--- src/rtl/snax_alu_pe_driver_if.sv ---
// Stream bundle between the ALU PE driver, its operand/result streamers and the single ALU PE.
// The master modport is the driver's view; slave is the surrounding environment.
interface snax_alu_pe_driver_if #(
    parameter int unsigned DataWidth = 64
);
    logic [DataWidth-1:0] op_a_i;
    logic                 op_a_valid_i;
    logic                 op_a_ready_o;
    logic [DataWidth-1:0] op_b_i;
    logic                 op_b_valid_i;
    logic                 op_b_ready_o;
    logic [DataWidth-1:0] pe_a_o;
    logic                 pe_a_valid_o;
    logic                 pe_a_ready_i;
    logic [DataWidth-1:0] pe_b_o;
    logic                 pe_b_valid_o;
    logic                 pe_b_ready_i;
    logic [1:0]           pe_cfg_o;
    logic [DataWidth-1:0] pe_c_i;
    logic                 pe_c_valid_i;
    logic                 pe_c_ready_o;
    logic [DataWidth-1:0] res_o;
    logic                 res_valid_o;
    logic                 res_ready_i;

    modport master (
        input  op_a_i, op_a_valid_i, op_b_i, op_b_valid_i,
        input  pe_a_ready_i, pe_b_ready_i, pe_c_i, pe_c_valid_i, res_ready_i,
        output op_a_ready_o, op_b_ready_o, pe_a_o, pe_a_valid_o, pe_b_o, pe_b_valid_o,
        output pe_cfg_o, pe_c_ready_o, res_o, res_valid_o
    );

    modport slave (
        output op_a_i, op_a_valid_i, op_b_i, op_b_valid_i,
        output pe_a_ready_i, pe_b_ready_i, pe_c_i, pe_c_valid_i, res_ready_i,
        input  op_a_ready_o, op_b_ready_o, pe_a_o, pe_a_valid_o, pe_b_o, pe_b_valid_o,
        input  pe_cfg_o, pe_c_ready_o, res_o, res_valid_o
    );
endinterface

--- src/rtl/snax_alu_pe_driver.sv ---
// Issues a job of operand pairs to a single ALU PE, keeping at most one pair in flight,
// and buffers the PE results in a small FIFO that drains to the downstream writer.
module snax_alu_pe_driver #(
    parameter int unsigned DataWidth = 64,
    parameter int unsigned ResDepth  = 4,
    parameter int unsigned LenWidth  = 16
) (
    input  logic                 clk_i,
    input  logic                 rst_ni,
    input  logic                 start_i,
    input  logic [LenWidth-1:0]  len_i,
    input  logic [1:0]           alu_config_i,
    output logic                 busy_o,
    output logic                 done_o,
    snax_alu_pe_driver_if.master bus
);
    localparam int unsigned PtrWidth = $clog2(ResDepth);
    localparam int unsigned CntWidth = PtrWidth + 1;

    typedef enum logic [1:0] {StIdle, StRun, StDrain, StDone} state_e;

    state_e                state_q;
    logic [LenWidth-1:0]   len_q;
    logic [LenWidth-1:0]   issued_q;
    logic [LenWidth-1:0]   written_q;
    logic [1:0]            cfg_q;
    logic                  pe_busy_q;
    logic                  busy_q;
    logic                  done_q;

    logic [DataWidth-1:0]  fifo_mem_q [ResDepth];
    logic [PtrWidth-1:0]   wr_ptr_q;
    logic [PtrWidth-1:0]   rd_ptr_q;
    logic [CntWidth-1:0]   count_q;

    logic fifo_full;
    logic fifo_empty;
    logic fifo_free;
    logic c_ready;
    logic c_hs;
    logic can_issue;
    logic issue;
    logic pop;

    assign fifo_full  = (count_q == CntWidth'(ResDepth));
    assign fifo_empty = (count_q == '0);
    // The in-flight pair already owns a slot, so a new issue needs room beyond it.
    assign fifo_free  = ((count_q + CntWidth'(pe_busy_q)) < CntWidth'(ResDepth));

    assign c_ready = pe_busy_q & ~fifo_full;
    assign c_hs    = bus.pe_c_valid_i & c_ready;

    assign can_issue = (state_q == StRun) & (issued_q < len_q) & bus.op_a_valid_i &
                       bus.op_b_valid_i & (~pe_busy_q | c_hs) & fifo_free;
    assign issue     = can_issue & bus.pe_a_ready_i & bus.pe_b_ready_i;
    assign pop       = ~fifo_empty & bus.res_ready_i;

    assign bus.pe_a_o       = bus.op_a_i;
    assign bus.pe_b_o       = bus.op_b_i;
    assign bus.pe_a_valid_o = can_issue;
    assign bus.pe_b_valid_o = can_issue;
    assign bus.op_a_ready_o = issue;
    assign bus.op_b_ready_o = issue;
    assign bus.pe_cfg_o     = cfg_q;
    assign bus.pe_c_ready_o = c_ready;
    assign bus.res_o        = fifo_mem_q[rd_ptr_q];
    assign bus.res_valid_o  = ~fifo_empty;

    assign busy_o = busy_q;
    assign done_o = done_q;

    always_ff @(posedge clk_i or negedge rst_ni) begin
        if (!rst_ni) begin
            state_q   <= StIdle;
            len_q     <= '0;
            cfg_q     <= '0;
            issued_q  <= '0;
            written_q <= '0;
            pe_busy_q <= 1'b0;
            busy_q    <= 1'b0;
            done_q    <= 1'b0;
        end else begin
            done_q <= 1'b0;
            if (issue) begin
                issued_q <= issued_q + LenWidth'(1);
            end
            if (pop) begin
                written_q <= written_q + LenWidth'(1);
            end
            if (issue) begin
                pe_busy_q <= 1'b1;
            end else if (c_hs) begin
                pe_busy_q <= 1'b0;
            end
            unique case (state_q)
                StIdle: begin
                    if (start_i) begin
                        len_q     <= len_i;
                        cfg_q     <= alu_config_i;
                        issued_q  <= '0;
                        written_q <= '0;
                        busy_q    <= 1'b1;
                        if (len_i == '0) begin
                            state_q <= StDone;
                            done_q  <= 1'b1;
                        end else begin
                            state_q <= StRun;
                        end
                    end
                end
                StRun: begin
                    if (issued_q == len_q) begin
                        state_q <= StDrain;
                    end
                end
                StDrain: begin
                    if (written_q == len_q) begin
                        state_q <= StDone;
                        done_q  <= 1'b1;
                    end
                end
                StDone: begin
                    state_q <= StIdle;
                    busy_q  <= 1'b0;
                end
                default: begin
                    state_q <= StIdle;
                    busy_q  <= 1'b0;
                end
            endcase
        end
    end

    always_ff @(posedge clk_i or negedge rst_ni) begin
        if (!rst_ni) begin
            fifo_mem_q <= '{default: '0};
            wr_ptr_q   <= '0;
            rd_ptr_q   <= '0;
            count_q    <= '0;
        end else begin
            if (c_hs) begin
                fifo_mem_q[wr_ptr_q] <= bus.pe_c_i;
                wr_ptr_q             <= wr_ptr_q + PtrWidth'(1);
            end
            if (pop) begin
                rd_ptr_q <= rd_ptr_q + PtrWidth'(1);
            end
            count_q <= count_q + CntWidth'(c_hs) - CntWidth'(pop);
        end
    end
endmodule

--- src/flat_wrapper.sv ---
// flat-port wrapper written by rule: the top's interface ports become plain ports
module snax_alu_pe_driver_flat 
#(
    parameter int unsigned DataWidth = 64,
    parameter int unsigned ResDepth  = 4,
    parameter int unsigned LenWidth  = 16
)
  (clk_i, rst_ni, start_i, len_i, alu_config_i, busy_o, done_o, bus_op_a_i, bus_op_a_valid_i, bus_op_b_i, bus_op_b_valid_i, bus_pe_a_ready_i, bus_pe_b_ready_i, bus_pe_c_i, bus_pe_c_valid_i, bus_res_ready_i, bus_op_a_ready_o, bus_op_b_ready_o, bus_pe_a_o, bus_pe_a_valid_o, bus_pe_b_o, bus_pe_b_valid_o, bus_pe_cfg_o, bus_pe_c_ready_o, bus_res_o, bus_res_valid_o);
  snax_alu_pe_driver_if #(.DataWidth(DataWidth)) bus_i ();
  input  logic clk_i;
  input  logic rst_ni;
  input  logic start_i;
  input  logic [LenWidth-1:0] len_i;
  input  logic [1:0] alu_config_i;
  output logic busy_o;
  output logic done_o;
  input wire logic [$bits(bus_i.op_a_i)-1:0] bus_op_a_i;
  input wire logic [$bits(bus_i.op_a_valid_i)-1:0] bus_op_a_valid_i;
  input wire logic [$bits(bus_i.op_b_i)-1:0] bus_op_b_i;
  input wire logic [$bits(bus_i.op_b_valid_i)-1:0] bus_op_b_valid_i;
  input wire logic [$bits(bus_i.pe_a_ready_i)-1:0] bus_pe_a_ready_i;
  input wire logic [$bits(bus_i.pe_b_ready_i)-1:0] bus_pe_b_ready_i;
  input wire logic [$bits(bus_i.pe_c_i)-1:0] bus_pe_c_i;
  input wire logic [$bits(bus_i.pe_c_valid_i)-1:0] bus_pe_c_valid_i;
  input wire logic [$bits(bus_i.res_ready_i)-1:0] bus_res_ready_i;
  output wire logic [$bits(bus_i.op_a_ready_o)-1:0] bus_op_a_ready_o;
  output wire logic [$bits(bus_i.op_b_ready_o)-1:0] bus_op_b_ready_o;
  output wire logic [$bits(bus_i.pe_a_o)-1:0] bus_pe_a_o;
  output wire logic [$bits(bus_i.pe_a_valid_o)-1:0] bus_pe_a_valid_o;
  output wire logic [$bits(bus_i.pe_b_o)-1:0] bus_pe_b_o;
  output wire logic [$bits(bus_i.pe_b_valid_o)-1:0] bus_pe_b_valid_o;
  output wire logic [$bits(bus_i.pe_cfg_o)-1:0] bus_pe_cfg_o;
  output wire logic [$bits(bus_i.pe_c_ready_o)-1:0] bus_pe_c_ready_o;
  output wire logic [$bits(bus_i.res_o)-1:0] bus_res_o;
  output wire logic [$bits(bus_i.res_valid_o)-1:0] bus_res_valid_o;
  assign bus_i.op_a_i = bus_op_a_i;
  assign bus_i.op_a_valid_i = bus_op_a_valid_i;
  assign bus_i.op_b_i = bus_op_b_i;
  assign bus_i.op_b_valid_i = bus_op_b_valid_i;
  assign bus_i.pe_a_ready_i = bus_pe_a_ready_i;
  assign bus_i.pe_b_ready_i = bus_pe_b_ready_i;
  assign bus_i.pe_c_i = bus_pe_c_i;
  assign bus_i.pe_c_valid_i = bus_pe_c_valid_i;
  assign bus_i.res_ready_i = bus_res_ready_i;
  assign bus_op_a_ready_o = bus_i.op_a_ready_o;
  assign bus_op_b_ready_o = bus_i.op_b_ready_o;
  assign bus_pe_a_o = bus_i.pe_a_o;
  assign bus_pe_a_valid_o = bus_i.pe_a_valid_o;
  assign bus_pe_b_o = bus_i.pe_b_o;
  assign bus_pe_b_valid_o = bus_i.pe_b_valid_o;
  assign bus_pe_cfg_o = bus_i.pe_cfg_o;
  assign bus_pe_c_ready_o = bus_i.pe_c_ready_o;
  assign bus_res_o = bus_i.res_o;
  assign bus_res_valid_o = bus_i.res_valid_o;
  snax_alu_pe_driver #(.DataWidth(DataWidth), .ResDepth(ResDepth), .LenWidth(LenWidth)) u_core (.clk_i(clk_i), .rst_ni(rst_ni), .start_i(start_i), .len_i(len_i), .alu_config_i(alu_config_i), .busy_o(busy_o), .done_o(done_o), .bus(bus_i));
endmodule
--- config.mk ---
export PLATFORM = asap7
export DESIGN_NAME = snax_alu_pe_driver_flat
export DESIGN_NICKNAME = d
export VERILOG_FILES = /design/src/rtl/snax_alu_pe_driver_if.sv /design/src/rtl/snax_alu_pe_driver.sv /design/src/flat_wrapper.sv
export SDC_FILE = /design/constraint.sdc
export NUM_CORES = 1
export LEC_CHECK = 0
export BUFFER_PORTS_ARGS = -buffer_cell BUFx4_ASAP7_75t_R
export CAP_MARGIN = 5
export CORE_MARGIN = 0.75
export CORE_UTILIZATION = 30
export CORNER = BC
export CTS_CLUSTER_SIZE = 40
export DETAILED_ROUTE_END_ITERATION = 10
export PLACE_DENSITY = 0.57
export SLEW_MARGIN = 20
export SYNTH_ARGS = -nofsm -noshare
export SYNTH_HDL_FRONTEND = slang
export SYNTH_SLANG_ARGS = --single-unit
--- constraint.sdc ---
# times in ps, capacitances in fF
create_clock -name clk_i -period 395 [get_ports clk_i]
set_input_delay 0 -clock clk_i [delete_from_list [all_inputs] [get_ports clk_i]]
set_output_delay 0 -clock clk_i [all_outputs]
set_load 2 [all_outputs]
==> flow_summary.toml, run 1 <==
[status]
status = "finished clean"

[yosys]
ys_seq_elements = 318
syn_avg_cell_area_sq_um = 0.1364
synth.distinct_cells = 35
netlist.area_leader.share_pct = 48.38
yosysTopAreaCell = "DFFASRHQNx1"
ys_warn_count = 1
synth_area_leaders = "DFFASRHQNx1 48%, AO21x1 15%, NOR2x1 11%"
synthCells = 1827
synth.cell_area_sq_um = 249.2
seq_area_frac_synth_pct = 48.38

[finish]
drive_above_1_share_pct = 33.50
final_cell_mix = "488 x BUFx2, 422 x AO21x1, 327 x NOR2x1"
final_cells = 2872
utilization_pct = 38.39
antenna_cells = 0
n_fill_cell = 3951
final_nets = 2814
final_common_cell = "BUFx2"
syn_to_final_growth_pct = 26.92

[pwr]
clkPwrFrac_pct = 14.7
ir_drop_mv = 7.113
power_density_nw_per_um2 = 20600
power_frac_comb_pct = 48.4
p_sw_share_pct = 34.04
p_leak_nw = 162.0
p_switching_mw = 2.218
p_int_mw = 4.298
pwr-share-seq_pct = 36.8

[sta]
grt_setup_unrepaired = "false"
timing.final.ws_setup_ps = 58.33
worst_pin_slew_ps = 191.0
setup_viol = 0
finalWorstPathRequiredPeriod_ps = 336.7
hold_ws_ps = 0.03981
finClkSkew_ps = 6.644
fmax_mhz = 2970
setup-tns-final_ps = 0
min_period_over_period_pct = 85.23
finalHoldViolCount = 0
drv_slew = 0
slew_headroom_pct = 40.33

[floorplanning]
dieArea_sq_um = 919.2
rows = 106
die_w_microns = 30.32
design.core.area_sq_um = 823.7
num_io_pins = 421
die_y_microns = 30.32
initial_core_util_pct = 30.25

[clock_network]
htreeDepth = 1
cts_tree = "done"
cts_resized = 0
postCtsSetupRepairBufs = 0
cts_buffers = 20
cts.sinks = 318
clockBufferDepth = 3
cts.clk_slew.worst_paths_ps = 11
cts-root-buf = "BUFx8"
clk_latency_ps = 70

[setup_path]
slowest_stage = "DFFASRHQNx1"
critPathMaxStageDelay_ps = 59
start_kind = "register"
required_ps = 395
arrival_ps = 337
crit_type = "reg2out"
path_delay_family = "simple AND/OR/NAND/NOR gates"
crit_chain = "OR3x4 > XNOR2x2 > OR5x1 > AO21x1 > AOI211x1 > BUFx3 > AND2x2 > BUFx4"
crit_fanout = 29
crit_buf_inv = 2
crit_path_end_kind = "output pin"

[place]
placed_cells = 2356
hpwl_mm = 3.465
gp_congestion = 0.5386
dpl_worst_slack_ps = 96.48
port_buffers = 164

[run]
drv_cap = 0

[detailed_routing]
vias = 18680
ant_nets = 0
firstDrtPassIters = 5
drtIter0Drc = 474
drc = 0
wire_per_inst_microns = 1.959
drt-total-wl_mm = 5.626
routed_via_density = 6.505

[global_routing]
overflow = 0
grt_usage_pct = 7.311
grt_pass1_wl_mm = 9.016
grt_pass1_vias = 17850
grt_max_degree = 107

[min_path]
worstHoldPathType = "in2out"
==> worst register-to-register path, stage delays in order (launching register included) <==
cell and delay (ps):
DFFASRHQNx1 59, NAND2x1 23, OA21x2 20, AND2x2 27, AND3x4 56, BUFx6f 45, NOR2x1 39, AO21x1 18
BUFx2 14
==> kinds of logic after synthesis <==
kind of cell / share of synthesized area (%)
AO/OA/AOI/OAI: 19.68
XOR/XNOR: 2.639
adder cells (fa/ha/maj): 0.1346
buffers and inverters: 10.11
flip-flops: 48.38
other: 0.01756
AND/OR/NAND/NOR: 19.04
==> sequential cells by signal (all words and copies together) (netlist names), 2 cells and up <==
signal,cells
u_core.bus.pe_cfg_o,2
u_core.count_q,3
u_core.issued_q,16
u_core.state_q,2
u_core.wr_ptr_q,2
u_core.fifo_mem_q,256
u_core.written_q,16
u_core.len_q,16
u_core.rd_ptr_q,2
==> synth_stat cells (all sizes together) <==
master	count
OR4	6
AND5	4
OA21	7
XOR2	8
AOI22	3
AO21	422
BUF	243
AO31	2
AOI211	1
NAND3	2
MAJ	1
AND3	35
AO22	4
OAI22	2
OR3	9
OR5	5
INV	171
AO221	2
OA211	67
AND4	16
NAND2	90
OAI21	8
TIEHI	1
AOI21	4
DFFASRHQN	318
FA	1
NOR2	327
XNOR2	33
AND2	27
OR2	8
==> power by group through the flow <==
stage	Combinational, mW	Sequential [mW]	Clock [mW]
3_5_place_dp	2.89	2.43	0
3_3_place_gp	2.87	2.42	0
2_1_floorplan	2.31	2.36	0
6_report	3.16	2.40	0.958
5_1_grt	3.31	2.43	1.01
4_1_cts	3.16	2.40	0.978
==> worst paths after layout <==
kind | from | end | slack (ps) | depth (start not counted)
max | u_core.count_q[1] | bus_pe_a_valid_o | 58 | 8
min in group asynchronous | rst_ni | u_core.fifo_mem_q[167] | 7 | 5
max reg2reg | u_core.count_q[1] | u_core.fifo_mem_q[120] | 89 | 8
max in group asynchronous | rst_ni | u_core.fifo_mem_q[251] | 326 | 6
min | bus_op_a_i[39] | bus_pe_a_o[39] | 0.04 | 0
min reg2reg | u_core.busy_o | u_core.busy_o | 43 | 1
==> through the flow <==
stage,total power [mW],instance area [sq um]
2_1_floorplan,4.669,263.0
3_3_place_gp,5.288,273.2
3_5_place_dp,5.319,273.2
4_1_cts,6.541,316.1
5_1_grt,6.754,316.2
6_report,6.515,316.2
==> timing repair <==
action / CTS / global route
endpoints found under the setup margin: 0 / 0
hold endpoints to repair: 463 / 1
hold buffers: 480 / 2
==> routing by layer <==
metal	vias up	wire length, microns	global-route usage (%)
M1	7013	-	-
M2	10390	2185	16.91
M3	923	2810	15.55
M4	271	422	1.298
M5	82	184	1.517
M6	2	22	0.3404
M7	-	0	0
==> cell type report <==
cell class              count  area, sq um  share of cell area (%)
clock buffers              30        7.261                   2.296
clock inverters             4       0.6415                  0.2029
inverters                 171        7.480                   2.365
multi-input cells        1094        103.8                   32.84
flip-flops and latches    318        120.5                   38.12
well taps                 266        7.757                   2.453
tie cells                 318        13.91                   4.398
repair buffers            671        54.81                   17.33
No activity file was read; power rests on OpenSTA's default activity.
==> inputs of run 2 (changes only) <==
--- a/config.mk
+++ b/config.mk
@@ -10,6 +10,7 @@
 export CORE_MARGIN = 0.75
 export CORE_UTILIZATION = 30
 export CORNER = BC
+export CTS_BUF_LIST = BUFx8_ASAP7_75t_R
 export CTS_CLUSTER_SIZE = 40
 export DETAILED_ROUTE_END_ITERATION = 10
 export PLACE_DENSITY = 0.57
==> flow_summary.toml, run 2 (synthesis results as in run 1) <==
[status]
status = "finished clean"

[finish]
regMostFlops = "u_core.fifo_mem_q"
final_common_cell = "BUFx2"
final_cell_mix = "440 x BUFx2, 422 x AO21x1, 327 x NOR2x1"
syn_to_final_growth_pct = 26.49
n_fill_cell = 3961
design_area_sq_um = 315.2
drive_above_1_share_pct = 32.76
final_nets = 2793
antenna_cells = 0
largest_reg_flops = 256

[floorplanning]
design.core.area_sq_um = 823.7
rows = 106
initial_core_util_pct = 30.25
dieArea_sq_um = 919.2
num_io_pins = 421
die_w_microns = 30.32
die_y_microns = 30.32

[min_path]
worstHoldPathType = "in2out"
hp-start = "bus_op_a_i[39]"
holdPathStages = 0
min_to = "bus_pe_a_o[39]"

[detailed_routing]
wire_per_inst_microns = 1.991
drtIter0Drc = 426
drt-total-wl_mm = 5.707
routed_via_density = 6.491
ant_nets = 0
vias = 18610
firstDrtPassIters = 4
drc = 0

[place]
hpwl_mm = 3.465
post_dp_cell_area_sq_um = 273.2
port_buffers = 164
gp_congestion = 0.5386

[sta]
min_period_over_period_pct = 83.96
fmax_mhz = 3015
drv_slew = 0
slew_headroom_pct = 38.89
setup_viol = 0
grt_setup_unrepaired = "false"
finalWorstPathRequiredPeriod_ps = 331.6
setup-tns-final_ps = 0
finalHoldViolCount = 0
worst_pin_slew_ps = 195.6
finClkSkew_ps = 4.613

[clock_network]
cts.clk_slew.worst_paths_ps = 10
cts_buffers = 41
clk_latency_ps = 64
cts-root-buf = "BUFx8"
cts.sinks = 318
postCtsSetupRepairBufs = 0
htreeDepth = 2
cts_tree = "done"
clockBufferDepth = 3
cts_resized = 0

[setup_path]
arrival_ps = 332
crit_path_end_kind = "output pin"
r2r_end = "u_core.written_q[14]"
r2r-start = "u_core.count_q[1]"
r2r_slack_ps = 95
start_kind = "register"
required_ps = 395
reg2reg_depth = 7
crit_fanout = 29
crit_type = "reg2out"

[global_routing]
grt_usage_pct = 7.439
use_m3_pct = 15.71
grt_max_degree = 107
gr-max-usage-layer = "M2"
gr-usage-m2_pct = 16.81
m4_usage_pct = 1.693
overflow = 0
grt_pass1_wl_mm = 9.071
grt_pass1_vias = 17910

[pwr]
p_leak_nw = 160.9
ir_drop_mv = 4.859
power_density_nw_per_um2 = 20940

[run]
drv_cap = 0
[run 2: cell count changes in the layout (fill, tap and decap cells not counted)]
cell          delta
BUFx2           -48
BUFx8           +45
BUFx16f         -18
INVx1           +16
INVx2            +2
INVx3            +2
INVx5            -2
CKINVDCx6p67     -1
INVx4            -1
[run 2: worst max path at each step]
stage          slack [ps]              start              endpoint
6_report               63  u_core.count_q[1]      bus_pe_a_valid_o
5_1_grt                49  u_core.count_q[1]      bus_pe_a_valid_o
4_1_cts                59  u_core.count_q[1]      bus_pe_a_valid_o
3_5_place_dp           96  u_core.count_q[1]  u_core.written_q[14]
3_3_place_gp           97  u_core.count_q[1]  u_core.written_q[14]
2_1_floorplan         107  u_core.count_q[1]  u_core.written_q[14]
[run 2: metal layers]
metal / part of all wire (%) / wire [microns]
M7: 0 / 0
M5: 3.6 / 204
M6: 0.39 / 22
M4: 7.7 / 441
M2: 38 / 2190
M3: 50 / 2848
[run 2: critical path: stages, from the launching register on]
cell and delay [ps]:
DFFASRHQNx1 58, OR3x4 40, XNOR2x2 20, OR5x1 32, AO21x1 18, AOI211x1 11
BUFx3 36, AND2x2 26, BUFx4 19
[run 2: metrics by stage]
stage               hold slack, ps  std cells  util (%)  setup WS, ps  total power, mW
global route               0.04671       2867     38.26         48.82            6.845
floorplan                   -16.90       2144         -         106.7            4.669
finish                     0.03981       2867     38.26         63.36            6.600
CTS                        0.04118       2867     38.26         58.93            6.622
global placement           0.04118       2356     33.17         97.12            5.288
detailed placement         0.04118       2356     33.17         96.48            5.319
[run 2: power by group]
| part | total (mW) | internal (mW) | switching, mW |
|---|---|---|---|
| combinational | 3.15 | 1.84 | 1.31 |
| clock | 1.04 | 0.592 | 0.451 |
| sequential | 2.40 | 1.94 | 0.460 |
| total | 6.60 | 4.38 | 2.22 |
[run 2: repair_timing]
action | in CTS | in global routing
hold buffers | 440 | 0
setup endpoints to repair | 0 | 0
hold endpoints to repair | 414 | 0
[run 2: area by class of cell]
type	count	area, sq um	area share (%)
clock buffer	51	8.923	2.831
clock inverter	20	0.9623	0.3053
inverter	171	7.480	2.373
multi-input combinational	1094	103.8	32.95
sequential	318	120.5	38.25
tap	266	7.757	2.461
tie	318	13.91	4.413
timing repair buffer	629	51.74	16.42
==> inputs of run 3 (changes only) <==
--- a/config.mk
+++ b/config.mk
@@ -13,7 +13,7 @@
 export CTS_BUF_LIST = BUFx8_ASAP7_75t_R
 export CTS_CLUSTER_SIZE = 40
 export DETAILED_ROUTE_END_ITERATION = 10
-export PLACE_DENSITY = 0.57
+export PLACE_DENSITY = 0.58
 export SLEW_MARGIN = 20
 export SYNTH_ARGS = -nofsm -noshare
 export SYNTH_HDL_FRONTEND = slang
==> constraint.sdc (replaced) <==
# times in ps, capacitances in fF
create_clock -name clk_i -period 290 [get_ports clk_i]
set_input_delay 0 -clock clk_i [delete_from_list [all_inputs] [get_ports clk_i]]
set_output_delay 0 -clock clk_i [all_outputs]
set_load 2 [all_outputs]
==> flow_summary.toml, run 3 (synthesis results as in run 1) <==
[status]
status = "finished clean"

[global_routing]
grt_pass1_wl_mm = 9.207
grt_usage_pct = 7.554
grt_max_degree = 84
overflow = 0
grt_pass1_vias = 18150

[detailed_routing]
drc = 0
m3_length_mm = 2.889
m2_length_mm = 2.192
firstDrtPassIters = 4
m4_wirelength_microns = 509
ant_nets = 0
dr.max_layer_used = "M6"
routed_via_density = 6.464
vias = 18930
drtIter0Drc = 459
wire_per_inst_microns = 1.989
drt-total-wl_mm = 5.823

[clock_network]
cts_buffers = 42
clk_latency_ps = 65
cts_tree = "done"
htreeDepth = 2
cts-root-buf = "BUFx8"
cts.clk_slew.worst_paths_ps = 11
cts.sinks = 318
clockBufferDepth = 3

[pwr]
p_switching_mw = 3.061
power_frac_comb_pct = 48.9
p_sw_share_pct = 33.76
pwr-share-seq_pct = 35.6
power_density_nw_per_um2 = 28210
ir_drop_mv = 8.270
p_int_mw = 6.005
p_leak_nw = 167.9
clkPwrFrac_pct = 15.5

[setup_path]
crit_path_end_kind = "output pin"
start_kind = "register"
slowest_stage = "DFFASRHQNx1"
crit_type = "reg2out"
critPathMaxStageDelay_ps = 46
required_ps = 290
crit_chain = "OR3x4 > XNOR2x2 > OR5x1 > AO21x1 > AOI211x1 > BUFx6f > AND2x4 > BUFx4"
crit_fanout = 6
arrival_ps = 279

[finish]
multi_input_area_sq_um = 104.0
drive_above_1_share_pct = 34.41
final_nets = 2856
ff_latch_area_sq_um = 120.5
largest_reg_flops = 256
antenna_cells = 0
n_fill_cell = 3941
final_cell_mix = "453 x BUFx2, 422 x AO21x1, 327 x NOR2x1"
regMostFlops = "u_core.fifo_mem_q"
final_common_cell = "BUFx2"
syn_to_final_growth_pct = 28.99

[floorplanning]
dieArea_sq_um = 919.2
design.core.area_sq_um = 823.7
rows = 106
die_y_microns = 30.32
num_io_pins = 421
initial_core_util_pct = 30.25
die_w_microns = 30.32

[sta]
hold_ws_ps = 0.03982
slew_headroom_pct = 38.81
fmax_mhz = 3579
drv_slew = 0
finalHoldViolCount = 0
finClkSkew_ps = 4.877
timing.final.ws_setup_ps = 10.61
worst_pin_slew_ps = 195.8
setup-tns-final_ps = 0
min_period_over_period_pct = 96.34
setup_viol = 0
finalWorstPathRequiredPeriod_ps = 279.4

[place]
gp_congestion = 0.5374
port_buffers = 164
dpl_worst_slack_ps = 11.26
hpwl_mm = 3.599

[run]
drv_cap = 0

[min_path]
worstHoldPathType = "in2out"
## run 3: critical path, delay by kind of cell (launching register included)
| kind | cells | cell delay, ps |
|---|---|---|
| buffers and inverters | 2 | 35 |
| AOI/OAI and AO/OA | 2 | 34 |
| DFF | 1 | 46 |
| and+or+nand+nor | 3 | 77 |
| xor gates and xnor gates | 1 | 19 |
## run 3: repair_timing
| item | CTS | global route |
|---|---|---|
| setup buffers | 7 | 3 |
| hold buffers | 453 | 0 |
| setup endpoints to repair | 4 | 8 |
| endpoints found under the hold margin | 414 | 0 |
| gates cloned | 1 | 0 |
| pin swaps | 3 | 1 |
## run 3: power by group through the flow
stage / clock (mW) / sequential, mW / combinational, mW
finish: 1.40 / 3.23 / 4.43
global route: 1.48 / 3.27 / 4.64
CTS: 1.43 / 3.24 / 4.42
detailed placement: 0 / 3.28 / 4.05
global placement: 0 / 3.27 / 4.02
floorplan: 0 / 3.22 / 3.14
## run 3: worst paths after layout
kind | endpoint | slack, ps | from | cells past startpoint
max | bus_pe_a_valid_o | 11 | u_core.pe_busy_q | 8
min | bus_pe_b_o[19] | 0.04 | bus_op_b_i[19] | 0
max reg2reg | u_core.written_q[14] | 11 | u_core.count_q[1] | 8
min reg2reg | u_core.busy_o | 41 | u_core.busy_o | 1
max in group asynchronous | u_core.fifo_mem_q[17] | 172 | rst_ni | 8
min in group asynchronous | u_core.fifo_mem_q[71] | 13 | rst_ni | 7
## run 3: metal layers
layer  track usage (%)  vias up
M2               17.09    10450
M4               1.784      312
M6              0.4901        0
M7                   0        -
M5               1.717       92
M3               15.85      964
M1                   -     7111
## run 3: final cells by class
class,count,share of cell area [%]
Clock buffer,49,2.668
Timing Repair Buffer,691,18.06
Tie cell,318,4.328
Inverter,171,2.327
Clock inverter,21,0.3493
Tap cell,266,2.413
Multi-Input combinational cell,1094,32.35
Sequential cell,318,37.51
## run 3: per-stage QoR
stage | std cells | power (mW) | instance area (sq um) | util, %
after CTS | 2926 | 9.093 | 321.2 | 38.99
after global routing | 2928 | 9.399 | 321.4 | 39.02
after detailed placement | 2395 | 7.328 | 277.4 | 33.68
after global placement | 2395 | 7.288 | 277.4 | 33.68
after floorplan | 2144 | 6.359 | 263.0 | -
final | 2928 | 9.066 | 321.4 | 39.02
